[config.mk]
export PLATFORM = asap7
export DESIGN_NAME = sram_mem_responder
export DESIGN_NICKNAME = d
export VERILOG_FILES = /design/src/rtl/sram_mem_responder.sv
export SDC_FILE = /design/constraint.sdc
export NUM_CORES = 1
export LEC_CHECK = 0
export ABC_CLOCK_PERIOD_IN_PS = 500
export BUFFER_PORTS_ARGS = -buffer_cell BUFx4_ASAP7_75t_R
export CORE_ASPECT_RATIO = 1.25
export CORE_MARGIN = 2
export CORE_UTILIZATION = 35
export CORNER = TC
export CTS_BUF_LIST = BUFx16f_ASAP7_75t_R
export DETAILED_ROUTE_END_ITERATION = 10
export PLACE_DENSITY = 0.57
export SLEW_MARGIN = 30
export SYNTH_ARGS = -nofsm -noshare
export SYNTH_HDL_FRONTEND = slang
export SYNTH_SLANG_ARGS = --single-unit
[constraint.sdc]
# times in ps, capacitances in fF
create_clock -name clk -period 500 [get_ports clk]
set_clock_uncertainty 20 [all_clocks]
set_input_delay 50 -clock clk [delete_from_list [all_inputs] [get_ports clk]]
set_output_delay 50 -clock clk [all_outputs]
set_load 1 [all_outputs]
[src/rtl/sram_mem_responder.sv]
// -----------------------------------------------------------------------------
// sram_mem_responder
//
// Memory-side responder for MEM-stage LDR/STR requests. One 32-bit word
// request is turned into two 16-bit accesses on the external SRAM bus: the low
// halfword first, then the high halfword. Each halfword phase holds address
// and data on the bus for PHASE_CYCLES cycles. ready is held low while a
// transfer is in flight. The pipeline freezes on ready=0 and keeps its request
// stable until ready returns high.
//
// Parameters
//   BASE_ADDR    byte address that maps to SRAM word 0
//   SRAM_ADDR_W  external SRAM address width, in halfword units
//   PHASE_CYCLES bus cycles per halfword phase (1..15)
//
// Ports
//   clk          system clock, rising edge
//   rst          asynchronous reset, active low
//   rd_en        load request from the MEM stage
//   wr_en        store request from the MEM stage (wins over rd_en)
//   address      byte address; bits [1:0] are ignored
//   write_data   store data
//   read_data    registered load data
//   ready        1 = idle or completing this cycle; 0 = pipeline must freeze
//   sram_addr    halfword address to the SRAM
//   sram_dq_out  halfword to write
//   sram_dq_in   halfword read back from the SRAM
//   sram_dq_oe   1 = drive sram_dq_out onto the bus
//   sram_we_n    SRAM write strobe, active low
// -----------------------------------------------------------------------------
module sram_mem_responder #(
  parameter int unsigned BASE_ADDR    = 1024,
  parameter int unsigned SRAM_ADDR_W  = 18,
  parameter int unsigned PHASE_CYCLES = 2
) (
  input  logic                   clk,
  input  logic                   rst,
  input  logic                   rd_en,
  input  logic                   wr_en,
  input  logic [31:0]            address,
  input  logic [31:0]            write_data,
  output logic [31:0]            read_data,
  output logic                   ready,
  output logic [SRAM_ADDR_W-1:0] sram_addr,
  output logic [15:0]            sram_dq_out,
  input  logic [15:0]            sram_dq_in,
  output logic                   sram_dq_oe,
  output logic                   sram_we_n
);

  localparam int unsigned WORD_W = SRAM_ADDR_W - 1;

  localparam logic [1:0] ST_IDLE = 2'd0;
  localparam logic [1:0] ST_LOW  = 2'd1;
  localparam logic [1:0] ST_HIGH = 2'd2;
  localparam logic [1:0] ST_DONE = 2'd3;

  localparam logic [31:0] BASE     = 32'(BASE_ADDR);
  // Window bounds are kept at 33 bits so the upper limit cannot wrap when
  // BASE_ADDR sits near the top of the 32-bit space.
  localparam logic [32:0] LO_BOUND = 33'(BASE_ADDR);
  localparam logic [32:0] HI_BOUND = 33'(BASE_ADDR) + (33'd1 << (SRAM_ADDR_W + 1));
  localparam logic [3:0]  LAST_CNT = 4'(PHASE_CYCLES - 1);

  logic [1:0]        state;
  logic [3:0]        cnt;
  logic              op_wr;
  logic [WORD_W-1:0] word_q;
  logic [31:0]       wdata_q;
  logic [15:0]       lo_q;

  logic              in_range;
  logic              start;
  logic              last_cycle;
  logic [WORD_W-1:0] req_word;

  // Request decode: window check and byte-to-word translation.
  assign in_range   = ({1'b0, address} >= LO_BOUND) && ({1'b0, address} < HI_BOUND);
  assign req_word   = WORD_W'((address - BASE) >> 2);
  assign start      = (rd_en | wr_en) & in_range;
  assign last_cycle = (cnt == LAST_CNT);

  // ready drops in the same cycle a request is first seen, so the pipeline
  // freezes without a cycle of slip. While reset is held nothing can start,
  // so ready reports idle regardless of the request lines.
  always_comb begin
    ready = 1'b0;
    if (!rst) begin
      ready = 1'b1;
    end else begin
      case (state)
        ST_IDLE: ready = ~start;
        ST_DONE: ready = 1'b1;
        default: ready = 1'b0;
      endcase
    end
  end

  // Transfer sequencer. SRAM bus outputs are only updated on phase
  // boundaries, so address/data/strobe stay stable for a whole phase.
  always_ff @(posedge clk or negedge rst) begin
    if (!rst) begin
      state       <= ST_IDLE;
      cnt         <= 4'd0;
      op_wr       <= 1'b0;
      word_q      <= '0;
      wdata_q     <= 32'd0;
      lo_q        <= 16'd0;
      read_data   <= 32'd0;
      sram_addr   <= '0;
      sram_dq_out <= 16'd0;
      sram_dq_oe  <= 1'b0;
      sram_we_n   <= 1'b1;
    end else begin
      case (state)
        ST_IDLE: begin
          if (start) begin
            // A combined rd_en/wr_en request is served as a store.
            op_wr      <= wr_en;
            word_q     <= req_word;
            wdata_q    <= write_data;
            cnt        <= 4'd0;
            state      <= ST_LOW;
            sram_addr  <= {req_word, 1'b0};
            sram_dq_oe <= wr_en;
            sram_we_n  <= ~wr_en;
            if (wr_en) begin
              sram_dq_out <= write_data[15:0];
            end
          end
        end

        ST_LOW: begin
          if (last_cycle) begin
            if (!op_wr) begin
              lo_q <= sram_dq_in;
            end
            cnt        <= 4'd0;
            state      <= ST_HIGH;
            sram_addr  <= {word_q, 1'b1};
            sram_dq_oe <= op_wr;
            sram_we_n  <= ~op_wr;
            if (op_wr) begin
              sram_dq_out <= wdata_q[31:16];
            end
          end else begin
            cnt <= cnt + 4'd1;
          end
        end

        ST_HIGH: begin
          if (last_cycle) begin
            if (!op_wr) begin
              read_data <= {sram_dq_in, lo_q};
            end
            cnt        <= 4'd0;
            state      <= ST_DONE;
            sram_dq_oe <= 1'b0;
            sram_we_n  <= 1'b1;
          end else begin
            cnt <= cnt + 4'd1;
          end
        end

        default: begin
          // DONE: the request still on the inputs is the one just served.
          state <= ST_IDLE;
        end
      endcase
    end
  end

endmodule

==> reports/qor.txt, run 1 <==
Nets = 966
First-pass GRT wire length = 3410 um
GRT Util Overall = 0.0647
Mapped Cells = 602
CP delay by family, top = simple AND/OR/NAND/NOR gates
Final core occ = 0.473
Io pins = 153
Port Buffers = 150
Hold crit path type = in2async
Tot Pwr = 1.18 mW
Vias = 6451
Max clock buf depth = 2
Crit path launch = address[10]
R2r startpoint = cnt[0]
TritonCTS clock tree = done
PD cells = 9630 nW/um2
Number of diodes = 0
Setup crit end kind = output port
Run status = finished, final reports clean
Area of the die = 412 um2
Largest family of logic cells by synthesized area = compound AO/OA/AOI/OAI gates
Critical Path Max Stage Delay = 67 ps
Commonest non-fill, non-tap cells in the layout = BUFx4 (150), DFFASRHQNx1 (124), TIEHIx1 (124)
Async SR Flop Fraction = 1.00
Unrepaired setup endpoints after global routing = false
Fmax = 2330 MHz
Leakage = 100 nW
Vias in the first global route = 6271
Die Height = 22.2 um
Cells along the critical path = BUFx2, BUFx4, OR5x1, OA31x2, OR4x1, AND2x2, OR3x1, BUFx4
Synth-to-Final Area Change = 31.8%
CP Data Required Time = 430 ps
Routed wl M3 = 995 um
Gpl congestion = 0.553
YS warnings = 1
Rel. slew slack = 0.476
Final routed DRC violation total = 0
Wire length per cell = 2.11 um
Final Slew Violations = 0
Synth Cell Area = 92.7 um2
Fin cells = 1027
Initial Util = 0.359
XOR/XNOR Fraction of Synth Area = 0.0173
Commonest non-fill, non-tap cell in the layout = BUFx4
Largest net degree at the start of global routing = 71
1st-iter DRT viols = 98
Core area = 258 um2
Wirelength, routed = 2170 um
CP arrival = 359 ps
Finish-stage setup viols = 0
Synth cell types = 30
Pre-antenna DRT Iters = 3
M2 Wirelength = 838 um
Adder-cell share of the synthesized area = 0
Post-DP HPWL = 1640 um
Most Frequent Cell on Critical Path = BUFx4
Fin crit period = 429 ps
Simple-Gate Fraction of Synth Area = 0.122
Worst IR Drop VDD = 0.00375 V
Final Cycle Share = 0.858
Worst skew pair latency = 59 ps
Compound-cell area share of the yosys netlist = 0.270
Clk slew on worst S/H paths = 10 ps
Die W = 18.6 um
Total gr overflow = 0
Sum Neg Setup Slack = 0 ps
Antenna-violating nets left = 0
Total CTS buffers = 17
H-tree depth = 4
Placed insts = 974
Syn avg cell area = 0.154 um2
Critical Path Fanout Max = 9
WHS = 1.08 ps
Vias per inst = 6.28
Actual slew at the worst max-slew pin = 168 ps
Crit path buf inv count = 3
Layout cell share with drive strength beyond 1 = 0.374
Yosys reg bits = 124
Ys flop type = DFFASRHQNx1
Cell with the largest stage delay on the worst path = OR4x1
Setup Crit Path Kind = in2out
Post-CTS setup buffers = 0
Final hold violations = 0
Seq/Total Area, Yosys = 0.507
Sink Count = 124
DR WL M4 = 227 um
Type of origin of the critical path = input port
Row cnt = 66
Root buf cell = BUFx16f
Maxcap violations = 0
registers in the layout, indices dropped and copies added, names as in the netlist:
signal,count
sram_we_n,1
word_q,17
sram_dq_oe,1
state,2
read_data,32
wdata_q,16
cnt,4
op_wr,1
sram_dq_out,16
lo_q,16
sram_addr,18
layer usage:
layer,part of all wire,GRT usage,vias to the layer above
M1,-,-,2445
M2,0.39,0.140,3582
M3,0.46,0.121,350
M4,0.10,0.0324,74
M5,0.051,0.0259,0
M6,0,0,0
M7,0,0,-
through the flow:
stage                     setup slack [ps]  cell area, um2
after floorplan                        144            98.0
after global placement                67.5             114
after detailed placement              62.4             114
after CTS                             67.2             122
after global routing                  59.8             122
final                                 71.0             122
path summary, 6_finish.rpt:
check,endpoint,slack (ps),cells past startpoint
hold reg to reg,sram_dq_out[6],37,1
hold / removal,read_data[8],1,2
min in group clk,wdata_q[28],3,2
max in group asynchronous,sram_we_n,290,3
setup / recovery,ready,71,8
setup reg to reg,read_data[27],107,6
cells in the mapped netlist (7+ instances only):
master       count  area [um2]
AND3x1           9       0.787
OA21x2          59        6.02
DFFASRHQNx1    124        47.0
OAI21x1         35        4.08
AO21x1          46        4.02
AOI211x1        16        2.80
OA211x2         20        2.33
NAND2x1         33        2.89
AND2x2          23        2.01
BUFx3            7       0.612
INVx1           74        3.24
AOI21x1         24        2.80
NOR2x1          39        3.41
AOI22x1         17        2.48
BUFx2           34        2.48
repair_timing:
action                                  in CTS  in global routing
endpoints found under the setup margin       0                  0
gates resized for setup                      0                  0
hold endpoints to repair                    39                  2
hold buffers                                19                  2
final cells by class:
cell class	count	area [um2]
tap	132	3.85
sequential	124	47.0
timing repair buffer	186	18.2
clock inverter	15	1.02
multi-input combinational	355	37.9
tie	124	5.42
clock buffer	17	5.45
inverter	74	3.24
fill	1325	136
worst reg2reg max path: stages (launching register included):
cell	delay (ps)
DFFASRHQNx1	79
INVx1	30
AND4x1	66
AND4x1	41
BUFx3	61
AND2x2	59
AO21x1	16
power by group:
| group | internal, mW | leakage [nW] | switching (mW) | total, mW |
|---|---|---|---|---|
| logic | 0.205 | 68.7 | 0.249 | 0.454 |
| clock network | 0.241 | 9.72 | 0.141 | 0.382 |
| registers | 0.301 | 21.6 | 0.0386 | 0.340 |
kinds of logic after synthesis:
kind of cell              after synthesis
AOI/OAI and AO/OA                     220
and+or+nand+nor                       125
buffers and inverters                 122
other                                   1
DFF                                   124
xor gates and xnor gates               10
No activity file was read; power rests on OpenSTA's default activity.
==> run 2, diff against run 1 <==
--- a/config.mk
+++ b/config.mk
@@ -14,6 +14,7 @@
 export CTS_BUF_LIST = BUFx16f_ASAP7_75t_R
 export DETAILED_ROUTE_END_ITERATION = 10
 export PLACE_DENSITY = 0.57
+export REMOVE_ABC_BUFFERS = 1
 export SLEW_MARGIN = 30
 export SYNTH_ARGS = -nofsm -noshare
 export SYNTH_HDL_FRONTEND = slang
==> run 2 against run 1 <==
Effect of this change: setup slack improved by 10 ps; total power hardly changed; flip-flop and latch count is the same; register-to-register slack worse by 5 ps; combinational power is 3% higher; first-iteration DRC count rose by 12%; final area up 1.6%; sequential share of layout area is 0.61 points lower; clock power down 2%; global-route usage about the same; critical path depth unchanged; non-clock buffer count up 16; highest routed layer unchanged.
==> reports/qor.txt, run 2 (synthesis results as in run 1) <==
Regs by FF count = read_data (32), sram_addr (18), word_q (17)
Actual slew at the worst max-slew pin = 153 ps (-15.1 ps)
CTS resizes = 0 (unchanged)
Post-DP HPWL = 1570 um (-4.3%)
Sink Count = 124 (unchanged)
Wire length per cell = 2.12 um (+0.11%)
Leakage = 104 nW (+3.4%)
Footprint of the multi-input gates = 37.9 um2 (unchanged)
Nets = 982 (+1.7%)
Worst IR Drop VDD = 0.00366 V (-2.5%)
Antenna-violating nets left = 0 (unchanged)
PnR worst setup slack = 81.1 ps (+10.1 ps)
Row cnt = 66 (unchanged)
Number of flip-flops in the largest register = 32 (unchanged)
Initial Util = 0.359 (unchanged)
Cell with the largest stage delay on the worst path = OR4x1
Root buf cell = BUFx16f
Hold crit path type = in2reg
Cells along the critical path = BUFx2, BUFx4, OR5x1, OA31x2, OR4x1, AND2x2, OR3x1, BUFx4
Vias per inst = 6.36 (+1.2%)
Vias = 6612 (+2.5%)
Worst skew pair latency = 59 ps (about the same)
Layout cell share with drive strength beyond 1 = 0.384 (+0.0101)
Rel. slew slack = 0.523 (+0.0472)
Setup crit end kind = output port
Area of the die = 412 um2 (unchanged)
Finish-stage setup viols = 0 (unchanged)
Setup Crit Path Kind = in2out
Fmax = 2390 MHz (+2.4%)
Crit path buf inv count = 3 (unchanged)
Final routed DRC violation total = 0 (unchanged)
Commonest non-fill, non-tap cells in the layout = BUFx4 (150), DFFASRHQNx1 (124), TIEHIx1 (124)
PD cells = 9480 nW/um2 (-1.6%)
Total CTS buffers = 17 (unchanged)
Commonest non-fill, non-tap cell in the layout = BUFx4
Max clock buf depth = 2 (unchanged)
Synth-to-Final Area Change = 33.9%
Final Cycle Share = 0.838 (-0.0201)
Gpl congestion = 0.551 (-0.36%)
Die W = 18.6 um (unchanged)
Critical Path Fanout Max = 9 (unchanged)
Critical Path Max Stage Delay = 73 ps (+6 ps)
Io pins = 153 (unchanged)
Placed Instance Area = 115 um2 (+0.41%)
Design area = 124 um2 (+1.6%)
Most Frequent Cell on Critical Path = BUFx4
1st-iter DRT viols = 110 (+12%)
GRT Util Overall = 0.0651 (+0.000438)
CP Data Required Time = 430 ps (about the same)
Vias in the first global route = 6269 (-0.032%)
Dpl ws = 70.1 ps (+7.70 ps)
Total gr overflow = 0 (unchanged)
Number of diodes = 0 (unchanged)
Largest Register = read_data
First-pass GRT wire length = 3430 um (+0.56%)
Largest net degree at the start of global routing = 99 (+39%)
Port Buffers = 150 (unchanged)
Final Slew Violations = 0 (unchanged)
Sequential cell area = 47.0 um2 (unchanged)
H-tree depth = 4 (unchanged)
Fillcell total = 1325 (unchanged)
Maxcap violations = 0 (unchanged)
Run status = finished, final reports clean
Post-CTS setup buffers = 0 (unchanged)
Clk slew on worst S/H paths = 10 ps (about the same)
Fin cells = 1040 (+1.3%)
Unrepaired setup endpoints after global routing = false
Die Height = 22.2 um (unchanged)
Type of origin of the critical path = input port
Fin crit period = 419 ps (-10.1 ps)
CP delay by family, top = simple AND/OR/NAND/NOR gates
Final hold violations = 0 (unchanged)
Post-CTS Hold Buffers = 27 (+8)
CP arrival = 349 ps (-10 ps)
Pre-antenna DRT Iters = 4 (+1)
TritonCTS clock tree = done
Core area = 258 um2 (unchanged)
Wirelength, routed = 2200 um (+1.4%)
Placed insts = 976 (+0.21%)
[run 2: cell count changes in the layout (fill, tap and decap cells not counted)]
cell and change:
BUFx2 +12, INVx4 -1, BUFx3 -3, INVx2 +1
BUFx6f +5, BUFx24 +2, INVx1 -1, INVx5 -1
INVx3 -1
[run 2: worst reg2reg max path, stage delays in order (launching register included)]
cell	delay, ps
DFFASRHQNx1	53
BUFx3	31
INVx1	48
AND2x2	49
NAND2x1	76
OAI21x1	28
BUFx3	49
AOI21x1	23
[run 2: report_power, final]
part / internal (mW) / total, mW / leakage (nW) / switching, mW
registers: 0.301 / 0.335 / 21.6 / 0.0335
logic: 0.208 / 0.468 / 72.5 / 0.260
clock network: 0.238 / 0.374 / 9.44 / 0.136
[run 2: path summary, 6_finish.rpt]
kind,from,end,slack [ps],depth (start not counted)
worst min-delay path,sram_dq_in[6],lo_q[6],4,2
worst max-delay path,address[10],ready,81,8
max in group asynchronous,rst,wdata_q[26],304,6
min in group asynchronous,rst,sram_dq_oe,13,3
worst min register to register,sram_dq_out[4],sram_dq_out[4],37,1
worst max register to register,state[0],sram_addr[7],102,7
[run 2: final cells by class]
type | instances | share of cell area
Clock buffer | 17 | 0.0439
Tap cell | 132 | 0.0310
Inverter | 74 | 0.0261
Sequential cell | 124 | 0.379
Timing Repair Buffer | 202 | 0.165
Clock inverter | 12 | 0.00623
Tie cell | 124 | 0.0437
Multi-Input combinational cell | 355 | 0.306
[run 2: through the flow]
| step | total power [mW] | TNS (ps) | hold slack, ps | utilization |
|---|---|---|---|---|
| after global placement | 0.797 | 0 | 37.2 | 0.444 |
| after detailed placement | 0.802 | 0 | 37.3 | 0.444 |
| after floorplan | 0.654 | -2302 | 3.33 | - |
| after global routing | 1.22 | 0 | 0.00770 | 0.481 |
| after CTS | 1.18 | 0 | 0.0401 | 0.476 |
| final | 1.18 | 0 | 3.97 | 0.481 |
[run 2: routing by layer]
metal / track usage / vias up / routed length, um
M1: - / 2474 / -
M5: 0.0239 / 0 / 110
M6: 0 / 0 / 0
M4: 0.0288 / 92 / 209
M7: 0 / - / 0
M3: 0.123 / 354 / 1040
M2: 0.144 / 3692 / 845
==> run 3, diff against run 2 <==
--- a/config.mk
+++ b/config.mk
@@ -5,7 +5,7 @@
 export SDC_FILE = /design/constraint.sdc
 export NUM_CORES = 1
 export LEC_CHECK = 0
-export ABC_CLOCK_PERIOD_IN_PS = 500
+export ABC_CLOCK_PERIOD_IN_PS = 370
 export BUFFER_PORTS_ARGS = -buffer_cell BUFx4_ASAP7_75t_R
 export CORE_ASPECT_RATIO = 1.25
 export CORE_MARGIN = 2
@@ -13,7 +13,7 @@
 export CORNER = TC
 export CTS_BUF_LIST = BUFx16f_ASAP7_75t_R
 export DETAILED_ROUTE_END_ITERATION = 10
-export PLACE_DENSITY = 0.57
+export PLACE_DENSITY = 0.59
 export REMOVE_ABC_BUFFERS = 1
 export SLEW_MARGIN = 30
 export SYNTH_ARGS = -nofsm -noshare
==> constraint.sdc (replaced) <==
# times in ps, capacitances in fF
create_clock -name clk -period 370 [get_ports clk]
set_clock_uncertainty 20 [all_clocks]
set_input_delay 37 -clock clk [delete_from_list [all_inputs] [get_ports clk]]
set_output_delay 37 -clock clk [all_outputs]
set_load 1 [all_outputs]
==> run 3 against run 2 <==
Effect of this change: sequential power grew 34%; setup slack lost 71 ps; non-clock buffer count grew 41; first-iteration DRC count grew 26%; core utilization grew 1.2 points; register-to-register slack lost 65 ps; flip-flop and latch count is the same; combinational power grew 40%; cell count grew 3.9%; largest cell class unchanged.
==> reports/qor.txt, run 3 (synthesis results as in run 1) <==
M2 GRT Util = 0.147 (+0.00271)
Row cnt = 66 (unchanged)
Finish-stage setup viols = 0 (unchanged)
Setup Crit Path Kind = in2out
Leakage = 107 nW (+3.3%)
Actual slew at the worst max-slew pin = 129 ps (-24.0 ps)
Vias per inst = 6.07 (-4.5%)
Layout cell share with drive strength beyond 1 = 0.411 (+0.0266)
Number of flip-flops in the largest register = 32 (unchanged)
Wire length per cell = 1.99 um (-6.0%)
R2R Setup Slk = 37 ps (-65 ps)
Max clock buf depth = 2 (unchanged)
Grt peak-use layer = M2
Nets = 1023 (+4.2%)
Setup crit end kind = output port
PD cells = 12700 nW/um2 (+34%)
Maxcap violations = 0 (unchanged)
Worst IR Drop VDD = 0.00512 V (+40%)
Fin cells = 1081 (+3.9%)
Final core occ = 0.493 (+0.0116)
Global Route M3 Usage = 0.118 (-0.00537)
Vias = 6563 (-0.74%)
CP Data Required Time = 313 ps (-117 ps)
Hold crit path type = in2reg
Largest net degree at the start of global routing = 79 (-20%)
Io pins = 153 (unchanged)
Commonest non-fill, non-tap cell in the layout = BUFx4
Wirelength, routed = 2150 um (-2.3%)
Gpl congestion = 0.533 (-3.3%)
Worst skew pair latency = 60 ps (about the same)
CP arrival = 303 ps (-46 ps)
Tot Pwr = 1.61 mW (+37%)
Regs by FF count = read_data (32), sram_addr (18), word_q (17)
Root buf cell = BUFx16f
Sink Count = 124 (unchanged)
Total CTS buffers = 17 (unchanged)
Routed wl M3 = 961 um (-7.1%)
Final routed DRC violation total = 0 (unchanged)
R2r startpoint = cnt[0]
M2 Wirelength = 878 um (+3.9%)
Final Slew Violations = 0 (unchanged)
Worst r2r path cells = 6 (-1)
Type of origin of the critical path = input port
GR M4 Demand/Resource = 0.0337 (+0.00493)
Initial Util = 0.359 (unchanged)
Port Buffers = 150 (unchanged)
Total gr overflow = 0 (unchanged)
Fin crit period = 360 ps
Die W = 18.6 um (unchanged)
Design area = 127 um2 (+2.4%)
Post-DP HPWL = 1530 um (-2.1%)
Final Cycle Share = 0.973
Post-CTS setup buffers = 0 (unchanged)
Critical Path Fanout Max = 5 (-4)
Commonest non-fill, non-tap cells in the layout = BUFx4 (150), DFFASRHQNx1 (124), TIEHIx1 (124)
Placed Instance Area = 116 um2 (+0.97%)
R2r endpoint = read_data[26]
Unrepaired setup endpoints after global routing = false
Final hold violations = 0 (unchanged)
1st-iter DRT viols = 139 (+26%)
Die Height = 22.2 um (unchanged)
Run status = finished, final reports clean
Antenna-violating nets left = 0 (unchanged)
Number of diodes = 0 (unchanged)
DR WL M4 = 227 um (+8.6%)
Hold Path Sink = word_q[14]
First-pass GRT wire length = 3390 um (-1.0%)
H-tree depth = 4 (unchanged)
TritonCTS clock tree = done
Area of the die = 412 um2 (unchanged)
Sum Neg Setup Slack = 0 ps (unchanged)
Rel. slew slack = 0.598 (+0.0748)
Vias in the first global route = 6167 (-1.6%)
Synth-to-Final Area Change = 37.2%
GRT Util Overall = 0.0643 (-0.000839)
Fmax = 2780 MHz
Largest Register = read_data
Core area = 258 um2 (unchanged)
Clk slew on worst S/H paths = 11 ps (about the same)
Start point of the worst hold path = address[16]
Placed insts = 986 (+1.0%)
WHS Path Cells = 4 (+2)
Pre-antenna DRT Iters = 3 (-1)
==> run 3: stage by stage <==
step	setup WS [ps]	hold WS [ps]
after floorplan	-173	-9.67
after global placement	4.78	37.0
after detailed placement	3.65	37.0
after CTS	8.95	1.24
after global routing	3.06	1.35
final	10.0	3.63
==> run 3: worst max-delay path: stages <==
cell and delay, ps:
BUFx2 15, BUFx4 26, OR5x1 53, OA31x2 27, OR4x1 56, AND2x2 33, OR3x1 28, BUFx4 27
==> run 3: per-layer routing <==
metal	share of wire	vias to the layer above
M7	0	-
M6	0	2
M5	0.039	2
M4	0.11	75
M3	0.45	344
M2	0.41	3584
M1	-	2556
==> run 3: what timing repair did <==
action / CTS / global route
hold buffers: 65 / 0
hold endpoints to repair: 108 / 0
endpoints found under the setup margin: 0 / 0
resized for setup: 0 / 0
==> run 3: worst max path at each step <==
| stage | startpoint | endpoint | slack (ps) | cells past startpoint |
|---|---|---|---|---|
| 6_report | address[13] | ready | 10 | 8 |
| 5_1_grt | address[13] | ready | 3 | 8 |
| 4_1_cts | address[13] | ready | 9 | 8 |
| 3_5_place_dp | address[23] | wdata_q[21] | 4 | 8 |
| 3_3_place_gp | address[23] | wdata_q[25] | 5 | 8 |
| 2_1_floorplan | state[1] | sram_addr[10] | -173 | 3 |
==> run 3: cell type report <==
type | count | area (um2)
Tie cell | 124 | 5.42
Timing Repair Buffer | 243 | 23.4
Tap cell | 132 | 3.85
Fill cell | 1327 | 131
Clock inverter | 12 | 0.773
Multi-Input combinational cell | 355 | 37.9
Sequential cell | 124 | 47.0
Inverter | 74 | 3.24
Clock buffer | 17 | 5.45
==> run 3: power breakdown <==
group          internal, mW  total (mW)  leakage (nW)  switching, mW
Sequential            0.407       0.450          21.6         0.0425
Clock                 0.321       0.503          9.44          0.182
Combinational         0.303       0.656          75.9          0.353
